File: src/rtl/ssr_sequencer.sv
// Single-shot-readout sequencer: clear, alternating swap/gate windows, readout, resync of the flip decision.
// Optional SSR_FLIP_COUNT_EN adds a saturating count of done pulses that reported a flip.
module ssr_sequencer #(
    parameter int N_REP_W   = 16,
    parameter int WIN_W     = 16,
    parameter int PULSE_LEN = 4
) (
    input  logic               clk,
    input  logic               reset,
    input  logic               start,
    input  logic               abort,
    input  logic [N_REP_W-1:0] n_rep,
    input  logic [WIN_W-1:0]   window_len,
    input  logic               flip_in,
    output logic               ssr,
    output logic               flip_clr,
    output logic               swap,
    output logic               gate,
    output logic               readout,
    output logic               busy,
    output logic               done,
    output logic               result
`ifdef SSR_FLIP_COUNT_EN
    ,
    input  logic               flip_count_clr,
    output logic [15:0]        flip_count
`endif
);

    typedef enum logic [2:0] {IDLE, CLEAR, SWAP, WINDOW, READOUT, WAIT} state_t;

    localparam logic [3:0]         PL_LAST  = 4'(PULSE_LEN - 1);
    localparam logic [3:0]         WAIT_LAST = 4'd2;
    localparam logic [WIN_W-1:0]   WIN_ONE  = WIN_W'(1);
    localparam logic [N_REP_W:0]   REP_ONE  = (N_REP_W+1)'(1);

    state_t             state, state_nxt;
    logic [3:0]         scnt, scnt_nxt;
    logic [WIN_W-1:0]   wcnt, wcnt_nxt, win_q, win_nxt;
    logic [N_REP_W:0]   rcnt, rcnt_nxt, rcnt_inc;
    logic [N_REP_W-1:0] nrep_q, nrep_nxt;
    logic               half, half_nxt;
    logic               sync1, sync2;
    logic               kill, wrap_up;

    assign kill     = abort && (state != IDLE);
    // Outputs lag the state by one cycle, so IDLE with busy still high marks the WAIT exit.
    assign wrap_up  = (state == IDLE) && busy;
    assign rcnt_inc = rcnt + REP_ONE;

    always_comb begin
        state_nxt = state;
        scnt_nxt  = scnt;
        wcnt_nxt  = wcnt;
        rcnt_nxt  = rcnt;
        half_nxt  = half;
        nrep_nxt  = nrep_q;
        win_nxt   = win_q;
        if (kill) begin
            state_nxt = IDLE;
            scnt_nxt  = '0;
            wcnt_nxt  = '0;
            rcnt_nxt  = '0;
            half_nxt  = 1'b0;
        end else begin
            case (state)
                IDLE: if (start && !busy) begin
                    nrep_nxt  = n_rep;
                    win_nxt   = (window_len == '0) ? WIN_ONE : window_len;
                    scnt_nxt  = '0;
                    wcnt_nxt  = '0;
                    rcnt_nxt  = '0;
                    half_nxt  = 1'b0;
                    state_nxt = CLEAR;
                end
                CLEAR: if (scnt == PL_LAST) begin
                    scnt_nxt  = '0;
                    state_nxt = (nrep_q != '0) ? SWAP : READOUT;
                end else begin
                    scnt_nxt = scnt + 4'd1;
                end
                SWAP: begin
                    wcnt_nxt  = '0;
                    state_nxt = WINDOW;
                end
                WINDOW: if (wcnt == win_q - WIN_ONE) begin
                    half_nxt = ~half;
                    if (!half) begin
                        state_nxt = SWAP;
                    end else begin
                        rcnt_nxt  = rcnt_inc;
                        state_nxt = (rcnt_inc < {1'b0, nrep_q}) ? SWAP : READOUT;
                    end
                end else begin
                    wcnt_nxt = wcnt + WIN_ONE;
                end
                READOUT: if (scnt == PL_LAST) begin
                    scnt_nxt  = '0;
                    state_nxt = WAIT;
                end else begin
                    scnt_nxt = scnt + 4'd1;
                end
                WAIT: if (scnt == WAIT_LAST) begin
                    scnt_nxt  = '0;
                    state_nxt = IDLE;
                end else begin
                    scnt_nxt = scnt + 4'd1;
                end
                default: state_nxt = IDLE;
            endcase
        end
    end

    always_ff @(posedge clk or posedge reset) begin
        if (reset) begin
            state  <= IDLE;
            scnt   <= '0;
            wcnt   <= '0;
            rcnt   <= '0;
            half   <= 1'b0;
            nrep_q <= '0;
            win_q  <= '0;
        end else begin
            state  <= state_nxt;
            scnt   <= scnt_nxt;
            wcnt   <= wcnt_nxt;
            rcnt   <= rcnt_nxt;
            half   <= half_nxt;
            nrep_q <= nrep_nxt;
            win_q  <= win_nxt;
        end
    end

    always_ff @(posedge clk or posedge reset) begin
        if (reset) begin
            sync1 <= 1'b0;
            sync2 <= 1'b0;
        end else begin
            sync1 <= flip_in;
            sync2 <= sync1;
        end
    end

    // Abort clears the strobes on the same edge the FSM drops to IDLE.
    always_ff @(posedge clk or posedge reset) begin
        if (reset) begin
            ssr      <= 1'b0;
            flip_clr <= 1'b0;
            swap     <= 1'b0;
            gate     <= 1'b0;
            readout  <= 1'b0;
            busy     <= 1'b0;
            done     <= 1'b0;
            result   <= 1'b0;
        end else if (kill) begin
            ssr      <= 1'b0;
            flip_clr <= 1'b0;
            swap     <= 1'b0;
            gate     <= 1'b0;
            readout  <= 1'b0;
            busy     <= 1'b0;
            done     <= 1'b0;
        end else begin
            ssr      <= (state == CLEAR);
            flip_clr <= (state == CLEAR);
            swap     <= (state == SWAP);
            gate     <= (state == WINDOW);
            readout  <= (state == READOUT);
            busy     <= (state != IDLE);
            done     <= wrap_up;
            if (wrap_up) result <= sync2;
        end
    end

`ifdef SSR_FLIP_COUNT_EN
    always_ff @(posedge clk or posedge reset) begin
        if (reset)
            flip_count <= '0;
        else if (flip_count_clr)
            flip_count <= '0;
        else if (wrap_up && sync2 && (flip_count != 16'hFFFF))
            flip_count <= flip_count + 16'd1;
    end
`endif

endmodule

File: config.mk
export PLATFORM = ihp-sg13g2
export DESIGN_NAME = ssr_sequencer
export DESIGN_NICKNAME = d
export VERILOG_FILES = /design/src/rtl/ssr_sequencer.sv
export SDC_FILE = /design/constraint.sdc
export NUM_CORES = 1
export LEC_CHECK = 0
export ABC_AREA = 1
export BUFFER_PORTS_ARGS = -buffer_cell sg13g2_buf_1
export CELL_PAD_IN_SITES_DETAIL_PLACEMENT = 0
export CELL_PAD_IN_SITES_GLOBAL_PLACEMENT = 1
export CORE_ASPECT_RATIO = 0.5
export CORE_UTILIZATION = 48
export CTS_BUF_LIST = sg13g2_buf_4 sg13g2_buf_8
export CTS_CLUSTER_DIAMETER = 60
export DETAILED_ROUTE_END_ITERATION = 8
export GPL_TIMING_DRIVEN = 0
export PLACE_DENSITY_LB_ADDON = 0.1
export SKIP_CTS_REPAIR_TIMING = 1
export SLEW_MARGIN = 20
export SYNTH_ARGS = -nofsm -noshare
export SYNTH_HDL_FRONTEND = slang
export SYNTH_SLANG_ARGS = --single-unit
File: constraint.sdc
create_clock -name clk -period 2.65 [get_ports clk]
set_input_delay 0.795 -clock clk [delete_from_list [all_inputs] [get_ports clk]]
set_output_delay 0.795 -clock clk [all_outputs]
set_load 0.03 [all_outputs]
* Word-level counts from Yosys, hierarchy flattened
Cells that the tools add are included.
W data, S select, Z words.
** Operators by class
- $add $sub $neg :: 4
- $mul :: 0
- Divide/modulo/power cells :: 0
- Order comparisons :: 1
- Equality and inequality tests :: 15
- Shifts and indexed selects :: 0
- Muxes and demuxes :: 35
- Bitwise logic cells :: 2
- Reductions and logical operators :: 19
** Operator list (number)
- $mux W17 :: 4
- $mux W16 :: 4
- $pmux W16 S3 :: 1
- $pmux W17 S2 :: 1
- $mux W3 :: 9
- $ne A3 B3 Y1 const B :: 6
- $pmux W3 S6 :: 1
- $add A17 B1 Y17 const B :: 1
- $lt A17 B16 Y1 :: 1
- $add A16 B1 Y16 const B :: 1
- $eq A16 B16 Y1 :: 1
- $logic_not A16 Y1 :: 1
- $mux W4 :: 4
- $reduce_bool A16 Y1 :: 1
- $sub A16 B1 Y16 const B :: 1
- $pmux W4 S3 :: 1
- $mux W1 :: 9
- $reduce_and A3 Y1 :: 3
- $eq A4 B2 Y1 const B :: 2
- $reduce_bool A4 Y1 :: 2
- $eq A3 B2 Y1 const B :: 2
- $eq A3 B3 Y1 const B :: 2
- $reduce_bool A3 Y1 :: 2
- $reduce_and A5 Y1 :: 1
- 11 further kinds :: 15
** Storage, ports and cells
- Flip-flop bits (word level) :: 82
- Bits in latches :: 0
- RAM bits :: 0
- Memory bits (read-only) :: 0
- Input port bits :: 37
- Output and inout bits :: 8
- Logic and storage cells :: 92
- Memories :: 0

* Longest topological paths before layout
- Depth after elaboration :: 7
- Gate-level depth with buffers :: 26
- Gate-level depth less buffers :: 26

* Worst setup path before layout
Ideal clock, no wire load.
- Kind :: reg2reg
- From :: register win_q[0]
- To :: register rcnt[3]
- Library setup time :: 0.128 ns
- Arrival time :: 1.835 ns
- Setup slack :: 0.688 ns
- Cell stages (with the launch flop) :: 22
- Path buffers :: 2
- Cells stage by stage :: dfrbpq_1 nor2_2 nand2b_2 nor2_2 nand2b_2 nor2_1 nand2b_2 nor2_2 nand2_2 nor2_2 nand2_1 nor2_2 xnor2_1 xnor2_1 o21ai_1 nor3_1 nand2_2 nand2_2 nand3_1 buf_4 buf_8 o21ai_1
** Between the ends
- Longest elaborated chain between the ends :: 4
** RTL lines
- start: declaration :: line 39 : logic [WIN_W-1:0] wcnt, wcnt_nxt, win_q, win_nxt;
- start signal: assignment :: line 130 : win_q <= win_nxt;
- $sub A16 B1 Y16 :: line 86 : WINDOW: if (wcnt == win_q - WIN_ONE) begin
- $eq A16 B16 Y1 :: line 86
- $ne A3 B3 Y1 (no line)
- $reduce_and A4 Y1 (no line)
- end signal: assignment :: line 127 : rcnt <= rcnt_nxt;
- end: declaration :: line 40 : logic [N_REP_W:0] rcnt, rcnt_nxt, rcnt_inc;
No other way between the ends.
A chain may end at the register's enable or synchronous reset.

* Final worst setup path
- From :: register win_q[0]
- To :: register rcnt[12]
Same word-level chain as after synthesis.

==> flow_metrics.env <==
export IMPL_outcome="complete, but fails checks"
export IMPL_violations="max-fanout violations"
export IMPL_cp_arrival_ps=2460
export IMPL_hpwl_mm=11.8
export IMPL_power_density_mw_per_mm2=441
export IMPL_maxSlewViolCount=0
export IMPL_cp_end_kind="register"
export IMPL_synth_most_common_cell="nand2_1"
export IMPL_ys_seq_area_frac=0.476
export IMPL_peakVddDrop_v=0.00781
export IMPL_dr_pass1_iters=4
export IMPL_clk_pin_slew_ps=30
export IMPL_drv_fanout=1
export IMPL_ys_top_cells_by_count="93 x nand2_1, 82 x dfrbpq_1, 63 x inv_1, 51 x nor2_1, 50 x o21ai_1"
export IMPL_yosysTopAreaCell="dfrbpq_1"
export IMPL_critPathMaxFanout=8
export IMPL_placementRows=24
export IMPL_ant_nets=0
export IMPL_post_drt_wl_per_cell_um=22.3
export IMPL_worst_slew_pin_slew_ps=336
export IMPL_netlist_instances=561
export IMPL_slew_headroom=0.866
export IMPL_grt_pass1_vias=3924
export IMPL_finalCritPeriodShare=0.893
export IMPL_grt_usage=0.0737
export IMPL_synthTopCellsByArea="dfrbpq_1 48%, nand2_1 8.0%, o21ai_1 5.4%"
export IMPL_diodes=0
export IMPL_ioPinCount=45
export IMPL_hold_violations=0
export IMPL_fp_dieW_um=223
export IMPL_grt_pass1_wl_mm=24.2
export IMPL_htree_levels=4
export IMPL_drt_iter0_drc=161
export IMPL_via_per_inst=5.71
export IMPL_cts_tree="built"
export IMPL_clk_path_buf_depth=2
export IMPL_start_kind="register"
export IMPL_dp_cells=633
export IMPL_yosysWarnings=1
export IMPL_vias=3789
export IMPL_final_cell_area_mm2=0.00946
export IMPL_clkSinkCount=82
export IMPL_place_congestion=0.487
export IMPL_synthesis_nets=598
export IMPL_fin_nets=689
export IMPL_maxCapViolCount=0
export IMPL_synthDistinctLibCells=32
export IMPL_antenna_found_initial=0
export IMPL_taps=0
export IMPL_fin_cells=664
export IMPL_port_buffers=44
export IMPL_cts_buffers=17
export IMPL_finalClockSkew_ps=3.77
export IMPL_syn_to_final_growth_pct=12.0
export IMPL_synth_seq_cells=82
export IMPL_insertion_delay_ps=230
export IMPL_syn_mean_instance_area_um2=15.1
export IMPL_wl_mm=14.8
export IMPL_clockRootBuffer="buf_8"
export IMPL_fmax_ghz=0.422
export IMPL_holdWs_ps=191
export IMPL_crit_required_ps=2740
export IMPL_rsz0062_at_grt="no"
export IMPL_dieArea_mm2=0.0287
export IMPL_drive_gt1_frac=0.101
export IMPL_synth_area_mm2=0.00845
export IMPL_place_area_mm2=0.00897
export IMPL_hold_class="reg2reg"
export IMPL_overflow=0
export IMPL_start_util=0.497
export IMPL_core_mm2=0.0170
export IMPL_synth_top_area_frac=0.476
export IMPL_synth_main_ff_cell="dfrbpq_1"
export IMPL_dieHeight_um=129
export IMPL_drc=0
export IMPL_final_setup_viol_count=0
export IMPL_grt_start_max_net_pins=17
export IMPL_min_period_ps=2370
export IMPL_path_class="reg2reg"
export IMPL_power_leakage_nw=513
[kinds of logic (layout without fill, tap and decap cells)]
| logic type | after synthesis | after routing | synth area share |
|---|---|---|---|
| multiplexers | 15 | 15 | 0.0322 |
| flip-flops | 82 | 82 | 0.476 |
| buffers and inverters | 88 | 191 | 0.0780 |
| AO/OA/AOI/OAI | 99 | 99 | 0.108 |
| XOR/XNOR | 37 | 37 | 0.0636 |
| AND/OR/NAND/NOR | 240 | 240 | 0.243 |
[critical path, cell delays in order, from the launching register on]
cell and delay (ps):
dfrbpq_1 200, nor2_2 90, nand2b_2 80, nor2_2 70, nand2b_2 80, nor2_1 80
nand2b_2 80, nor2_2 80, nand2_2 70, nor2_2 70, nand2_1 100, nor2_2 100
xnor2_1 110, xnor2_1 110, o21ai_1 70, nor3_2 140, nand2_2 100, nand2_2 70
nand3_1 80, buf_4 120, buf_8 90, buf_2 120, o21ai_1 110
[through the flow]
step	util	TNS, ps	total power (W)	setup WS (ps)
after floorplan	-	0	0.00306	226
after global placement	0.516	-32710	0.00332	-420
after detailed placement	0.528	0	0.00337	128
after CTS	0.556	0	0.00421	94.9
after global routing	0.557	0	0.00442	7.20
final	0.557	0	0.00417	283
[worst paths after layout]
| check | startpoint | endpoint | slack (ps) | cells past startpoint |
|---|---|---|---|---|
| worst max-delay path | win_q[0]$_DFFE_PP0P_ | rcnt[12]$_DFFE_PP0P_ | 280 | 22 |
| worst min-delay path | sync1$_DFF_PP0_ | sync2$_DFF_PP0_ | 190 | 0 |
| worst max register to register | win_q[0]$_DFFE_PP0P_ | rcnt[12]$_DFFE_PP0P_ | 280 | 22 |
| worst min register to register | sync1$_DFF_PP0_ | sync2$_DFF_PP0_ | 190 | 0 |
| max in group asynchronous | reset | rcnt[4]$_DFFE_PP0P_ | 880 | 6 |
| min in group asynchronous | reset | rcnt[14]$_DFFE_PP0P_ | 920 | 3 |
[routing by layer]
metal / wire length [um] / track usage / vias to the layer above
Metal5: 0 / 0 / -
Metal4: 281 / 0 / 0
Metal3: 6950 / 0.122 / 42
Metal2: 7600 / 0.179 / 1677
Metal1: - / - / 2070
[state kept, by name, summed over array words and instances, names as in the netlist]
signal	count
result	1
scnt	4
half	1
state	3
rcnt	17
readout	1
wcnt	16
done	1
sync2	1
sync1	1
nrep_q	16
gate	1
swap	1
busy	1
flip_clr	1
win_q	16
[report_power, final]
part	internal, W	switching (W)
Clock	0.000483	0.000345
Combinational	0.000496	0.000635
Sequential	0.00209	0.000129
[layout by cell type, fill, tap and decap left out, types with 2 or more instances in the layout]
master and instances:
nand2_2 12, nand4_1 8, xnor2_1 28, xor2_1 9
nand2b_2 4, buf_1 78, buf_2 4, buf_8 22
and2_1 2, nor3_2 4, inv_1 77, o21ai_1 50
nand3b_1 3, buf_4 6, nor4_1 5, nand2_1 93
mux2_1 15, a22oi_1 5, nand2b_1 11, nor2b_2 3
nor2_2 9, nor3_1 10, nor2_1 51, a21oi_1 43
nor2b_1 3, inv_2 3, dfrbpq_1 82, nand3_1 20
[layout make-up]
| class | count | area (um^2) |
|---|---|---|
| Clock buffer | 17 | 401 |
| Sequential cell | 82 | 4020 |
| Inverter | 66 | 365 |
| Fill cell | 962 | 7520 |
| Multi-Input combinational cell | 391 | 3780 |
| Timing Repair Buffer | 72 | 528 |
| Buffer | 22 | 294 |
| Clock inverter | 14 | 76.2 |
Power figures use the tool's default switching activity.
